File: config.mk
export PLATFORM = ihp-sg13g2
export DESIGN_NAME = mult_seq
export DESIGN_NICKNAME = d
export VERILOG_FILES = /design/src/rtl/mult_pkg.sv /design/src/rtl/booth_step.sv /design/src/rtl/mult_seq.sv
export SDC_FILE = /design/constraint.sdc
export NUM_CORES = 1
export LEC_CHECK = 0
export BUFFER_PORTS_ARGS = -buffer_cell sg13g2_buf_2
export CAP_MARGIN = 20
export CORE_ASPECT_RATIO = 1.1
export CORE_UTILIZATION = 54
export CTS_BUF_LIST = sg13g2_buf_16
export CTS_CLUSTER_DIAMETER = 120
export DETAILED_ROUTE_END_ITERATION = 7
export GPL_TIMING_DRIVEN = 0
export PLACE_DENSITY = 0.84
export SLEW_MARGIN = 20
export SYNTH_ARGS = -nofsm -noshare
export SYNTH_HDL_FRONTEND = slang
export SYNTH_SLANG_ARGS = --single-unit
File: constraint.sdc
create_clock -name clk -period 3.3 [get_ports clk]
set_input_delay 0.165 -clock clk [delete_from_list [all_inputs] [get_ports clk]]
set_output_delay 0.165 -clock clk [all_outputs]
set_load 0.005 [all_outputs]
File: src/rtl/mult_pkg.sv
// Shared multiply/divide definitions: FSM states, operand width and
// Booth recoding used by the sequential multiplier.
package mult_pkg;

    localparam int MULT_WIDTH = 32;

    typedef enum logic [1:0] {
        IDLE = 2'd0,
        RUN  = 2'd1,
        DONE = 2'd2
    } mult_state_t;

    typedef enum logic [1:0] {
        BOOTH_NOP = 2'd0,
        BOOTH_ADD = 2'd1,
        BOOTH_SUB = 2'd2
    } booth_op_t;

    // Radix-2 Booth recoding of {Q[0], q_1}
    function automatic booth_op_t booth_decode(input logic q0, input logic q_1);
        booth_op_t op;
        op = BOOTH_NOP;
        unique case ({q0, q_1})
            2'b01:   op = BOOTH_ADD;
            2'b10:   op = BOOTH_SUB;
            default: op = BOOTH_NOP;
        endcase
        return op;
    endfunction

endpackage

File: src/rtl/booth_step.sv
// One radix-2 Booth step: conditional add/sub of M into acc, then an
// arithmetic right shift of {acc, Q, q_1}.
module booth_step
    import mult_pkg::*;
#(
    parameter int WIDTH = MULT_WIDTH
) (
    input  logic [WIDTH:0]   acc,
    input  logic [WIDTH-1:0] q,
    input  logic             q_1,
    input  logic [WIDTH:0]   m,
    output logic [WIDTH:0]   acc_next,
    output logic [WIDTH-1:0] q_next,
    output logic             q_1_next
);

    booth_op_t      op;
    logic [WIDTH:0] sum;

    assign op = booth_decode(q[0], q_1);

    always_comb begin
        sum = acc;
        unique case (op)
            BOOTH_ADD: sum = acc + m;
            BOOTH_SUB: sum = acc - m;
            default:   sum = acc;
        endcase
    end

    assign acc_next = {sum[WIDTH], sum[WIDTH:1]};
    assign q_next   = {sum[0], q[WIDTH-1:1]};
    assign q_1_next = q[0];

endmodule

File: src/rtl/mult_seq.sv
// Sequential signed Booth multiplier, one step per clock, writing the
// 2*WIDTH-bit product into the hi/lo register pair.
module mult_seq
    import mult_pkg::*;
#(
    parameter int WIDTH = MULT_WIDTH
) (
    input  logic             clk,
    input  logic             reset,
    input  logic             multCtrl,
    input  logic [WIDTH-1:0] srcA,
    input  logic [WIDTH-1:0] srcB,
    output logic             multBusy,
    output logic             multDone,
    output logic [WIDTH-1:0] hi,
    output logic [WIDTH-1:0] lo
);

    localparam logic [5:0] LAST = 6'(WIDTH - 1);

    mult_state_t      state;
    logic [WIDTH:0]   acc;
    logic [WIDTH:0]   m;
    logic [WIDTH-1:0] q;
    logic             q_1;
    logic [5:0]       count;

    logic [WIDTH:0]   acc_next;
    logic [WIDTH-1:0] q_next;
    logic             q_1_next;

    booth_step #(
        .WIDTH(WIDTH)
    ) u_step (
        .acc     (acc),
        .q       (q),
        .q_1     (q_1),
        .m       (m),
        .acc_next(acc_next),
        .q_next  (q_next),
        .q_1_next(q_1_next)
    );

    always_ff @(posedge clk) begin
        if (reset) begin
            state    <= IDLE;
            acc      <= '0;
            m        <= '0;
            q        <= '0;
            q_1      <= 1'b0;
            count    <= '0;
            hi       <= '0;
            lo       <= '0;
            multBusy <= 1'b0;
            multDone <= 1'b0;
        end else if (multCtrl) begin
            // A start in any state reloads; an in-flight product is dropped
            state    <= RUN;
            acc      <= '0;
            m        <= {srcA[WIDTH-1], srcA};
            q        <= srcB;
            q_1      <= 1'b0;
            count    <= '0;
            multBusy <= 1'b1;
            multDone <= 1'b0;
        end else begin
            unique case (state)
                RUN: begin
                    acc   <= acc_next;
                    q     <= q_next;
                    q_1   <= q_1_next;
                    count <= count + 6'd1;
                    if (count == LAST) begin
                        hi       <= acc_next[WIDTH-1:0];
                        lo       <= q_next;
                        multBusy <= 1'b0;
                        multDone <= 1'b1;
                        state    <= DONE;
                    end
                end
                DONE: begin
                    multDone <= 1'b0;
                    state    <= IDLE;
                end
                IDLE: begin
                    state <= IDLE;
                end
                default: begin
                    multBusy <= 1'b0;
                    multDone <= 1'b0;
                    state    <= IDLE;
                end
            endcase
        end
    end

endmodule
==> out/results.tsv <==
metric	value	unit
Final HPWL DP	41.5	mm
Final Cycle Share	107	%
most frequent cells in the layout	274 x buf_1, 271 x nand2_1, 201 x a21oi_1	
vias	13033	
Clk pwr share	45.1	%
Psw	0.00131	W
Setup crit end kind	flop	
Worst-Skew Late Latency	290	ps
chip width	221	um
worst path cell trace	buf_8 > nor4_2 > buf_2 > buf_1 > a21oi_2 > xnor2_1 > buf_1 > xnor2_1 > a21oi_2 > o21ai_1 > a221oi_1 > buf_2 > a21oi_2 > o21ai_1 > a221oi_1 > or4_1 > o21ai_1 > a22oi_1 > nor4_2 > xnor2_1 > mux2_1 > nor4_2	
Slew Limit Headroom	78.7	%
initial antenna violation count	0	
drt first pass iters	5	
Tot GR Track Use	13.9	%
max-cap violations	0	
remaining antenna violation count	0	
Crit Reg-Reg Startpoint	m[2]	
Setup Skew	5.08	ps
Critical path origin	m[2]	
row count	53	
Clock Tree Buf Depth	3	
Filler Cell Count	1644	
share of layout cells above drive strength 1	14.3	%
Tightest Pin Transition	535	ps
Sink Count	171	
max-fanout violation count	1	
failing checks	max-fanout violations, negative setup slack	
first-pass GRT wire length	85.3	mm
Arrival @ worst endpoint	3680	ps
max-slew violation count	0	
reg2reg end	hi[30]	
vias in the first global route	12214	
IO Count	133	
largest net degree at the start of global routing	17	
WS Path Type	flop to flop	
Slowest-stage cell, CP	a221oi_1	
top_reg_cell synth	dfrbpq_1	
combinational power share	11.2	%
P_leak	826	nW
reg2reg path depth	22	
die height	240	um
final setup fails	19	
DR vias/cell	6.31	
Cells after Synth	1515	
drt initial violations	1140	
Tap Cells	0	
Routed WL	56.7	mm
worst ir drop on vdd	0.00945	V
Worst path max stage delay	270	ps
die area	53000	um2
I/O Buffers	130	
CTS buffer count	49	
setup slack after layout	-222	ps
CTS H-Tree Depth	5	
root buffer cell	buf_16	
synth unique cells	33	
clk slew on worst S/H paths	20	ps
syn_area_per_cell	13.6	um2
Congestion Overflow GR	0	
CTS Hold Bufs	0	
Post-Syn Area	20600	um2
CTS tree	built	
ant diodes	0	
Nets	2124	
Max Freq	0.284	GHz
Area Overhead vs Synth	31.8	%
PD cells	244	nW/um2
Sequential Power Share	43.7	%
HP Class	input port to flop	
Worst setup SP type	flop	
CP required	3450	ps
crit path to	hi[30]	
post-synthesis sequential area ratio	40.7	%
Worst R2R Setup Slack	-220	ps
crit path time final	3520	ps
outcome	finished, violations left	
Post-Place Setup Slack	-747	ps
Internal	0.00532	W
switch share	19.8	%
DRC	0	
#FFs+latches synth	171	
YS warnings	1	
gpl congestion	0.548	
Starting Density	55.3	%
most common cell after layout, fill and taps aside	buf_1	
RSZ-0062 raised after global routing	true	
Final Util	72.9	%
DR WL/cell	27.4	um
final hold vios	0	
crit-path max FO	4	
core area	37200	um2
through the flow:
| step | hold WS, ps | power, W | instances | setup TNS (ps) | area [um2] |
|---|---|---|---|---|---|
| 3_3_place_gp | 288 | 0.00348 | 1815 | -456 | 23000 |
| 4_1_cts | 23.2 | 0.00657 | 2051 | -97.7 | 26800 |
| 6_report | 50.5 | 0.00664 | 2066 | -2310 | 27100 |
| 5_1_grt | 22.5 | 0.00679 | 2066 | -5150 | 27100 |
| 2_1_floorplan | 274 | 0.00334 | 1685 | 0 | 21800 |
| 3_5_place_dp | 290 | 0.00353 | 1918 | -13970 | 23800 |
final cells by class:
| cell class | instances | area, um2 | share of cell area [%] |
|---|---|---|---|
| multi-input combinational | 1156 | 11000 | 40.4 |
| sequential | 171 | 8380 | 30.9 |
| timing repair buffer | 331 | 2860 | 10.5 |
| clock buffer | 49 | 2220 | 8.19 |
| tie | 171 | 1240 | 4.57 |
| buffer | 135 | 1170 | 4.32 |
| inverter | 42 | 229 | 0.842 |
| clock inverter | 11 | 59.9 | 0.221 |
worst max-delay path: cells and delay by family (launching register included):
| family | cells | cell delay (ps) |
|---|---|---|
| AO/OA/AOI/OAI | 9 | 1210 |
| flip-flops | 1 | 180 |
| XOR/XNOR | 3 | 440 |
| multiplexers | 1 | 200 |
| buffers and inverters | 5 | 580 |
| AND/OR/NAND/NOR | 4 | 760 |
synthesized netlist by cell type (all sizes together), types with 6 or more instances:
| cell type | number | area [um2] |
|---|---|---|
| nor2b | 17 | 154 |
| buf | 145 | 1250 |
| a22oi | 25 | 271 |
| xor2 | 28 | 406 |
| nor4 | 25 | 327 |
| and4 | 8 | 116 |
| or2 | 13 | 118 |
| xnor2 | 62 | 900 |
| and3 | 13 | 165 |
| nor2 | 176 | 1280 |
| mux2 | 9 | 163 |
| nor3 | 64 | 602 |
| nand3 | 33 | 299 |
| inv | 42 | 229 |
| nand3b | 6 | 76.2 |
| a221oi | 14 | 203 |
| and2 | 18 | 163 |
| nand2 | 274 | 1990 |
| a21o | 14 | 178 |
| dfrbpq | 171 | 8380 |
| o21ai | 96 | 871 |
| nand2b | 21 | 191 |
| nand4 | 14 | 152 |
| or4 | 7 | 102 |
| a21oi | 217 | 1970 |
layer usage:
layer	GRT usage [%]	up-vias	wire length, um
Metal3	20.0	902	22800
Metal2	35.0	5944	27200
Metal4	1.99	29	6480
Metal5	0	-	203
Metal1	-	6158	-
flip-flops by register name (all words and copies together) (netlist names):
signal	cells
multDone	1
q_1	1
lo	32
multBusy	1
hi	32
m	32
q	32
state	2
acc	32
count	6
cells by family after synthesis:
group / after synthesis / share of synthesized area, %
other: 1 / 0.0353
and+or+nand+nor: 691 / 28.0
buffers and inverters: 187 / 7.19
muxes: 9 / 0.793
DFF: 171 / 40.7
xor gates and xnor gates: 90 / 6.35
AOI/OAI and AO/OA: 366 / 17.0
how the worst min path moves through the flow:
stage / start / end / cells past startpoint
2_1_floorplan: hi[31] / hi[31] / 2
3_3_place_gp: lo[17] / lo[17] / 2
3_5_place_dp: lo[17] / lo[17] / 2
4_1_cts: srcA[20] / m[20] / 3
5_1_grt: srcA[26] / m[26] / 3
6_report: srcA[26] / m[26] / 3
power by group through the flow:
| stage | registers, W | logic [W] | clock network [W] |
|---|---|---|---|
| 3_3_place_gp | 0.00292 | 0.000560 | 0 |
| 3_5_place_dp | 0.00292 | 0.000609 | 0 |
| 6_report | 0.00290 | 0.000741 | 0.00299 |
| 4_1_cts | 0.00290 | 0.000683 | 0.00299 |
| 5_1_grt | 0.00291 | 0.000801 | 0.00309 |
| 2_1_floorplan | 0.00291 | 0.000431 | 0 |
repair_timing:
item,CTS,global route
setup buffers,83,36
hold endpoints to repair,0,0
pin swaps,46,59
setup endpoints to repair,51,46
resized for setup,50,48
gates cloned,0,0
Note: power is estimated with default switching activity, not from simulation.
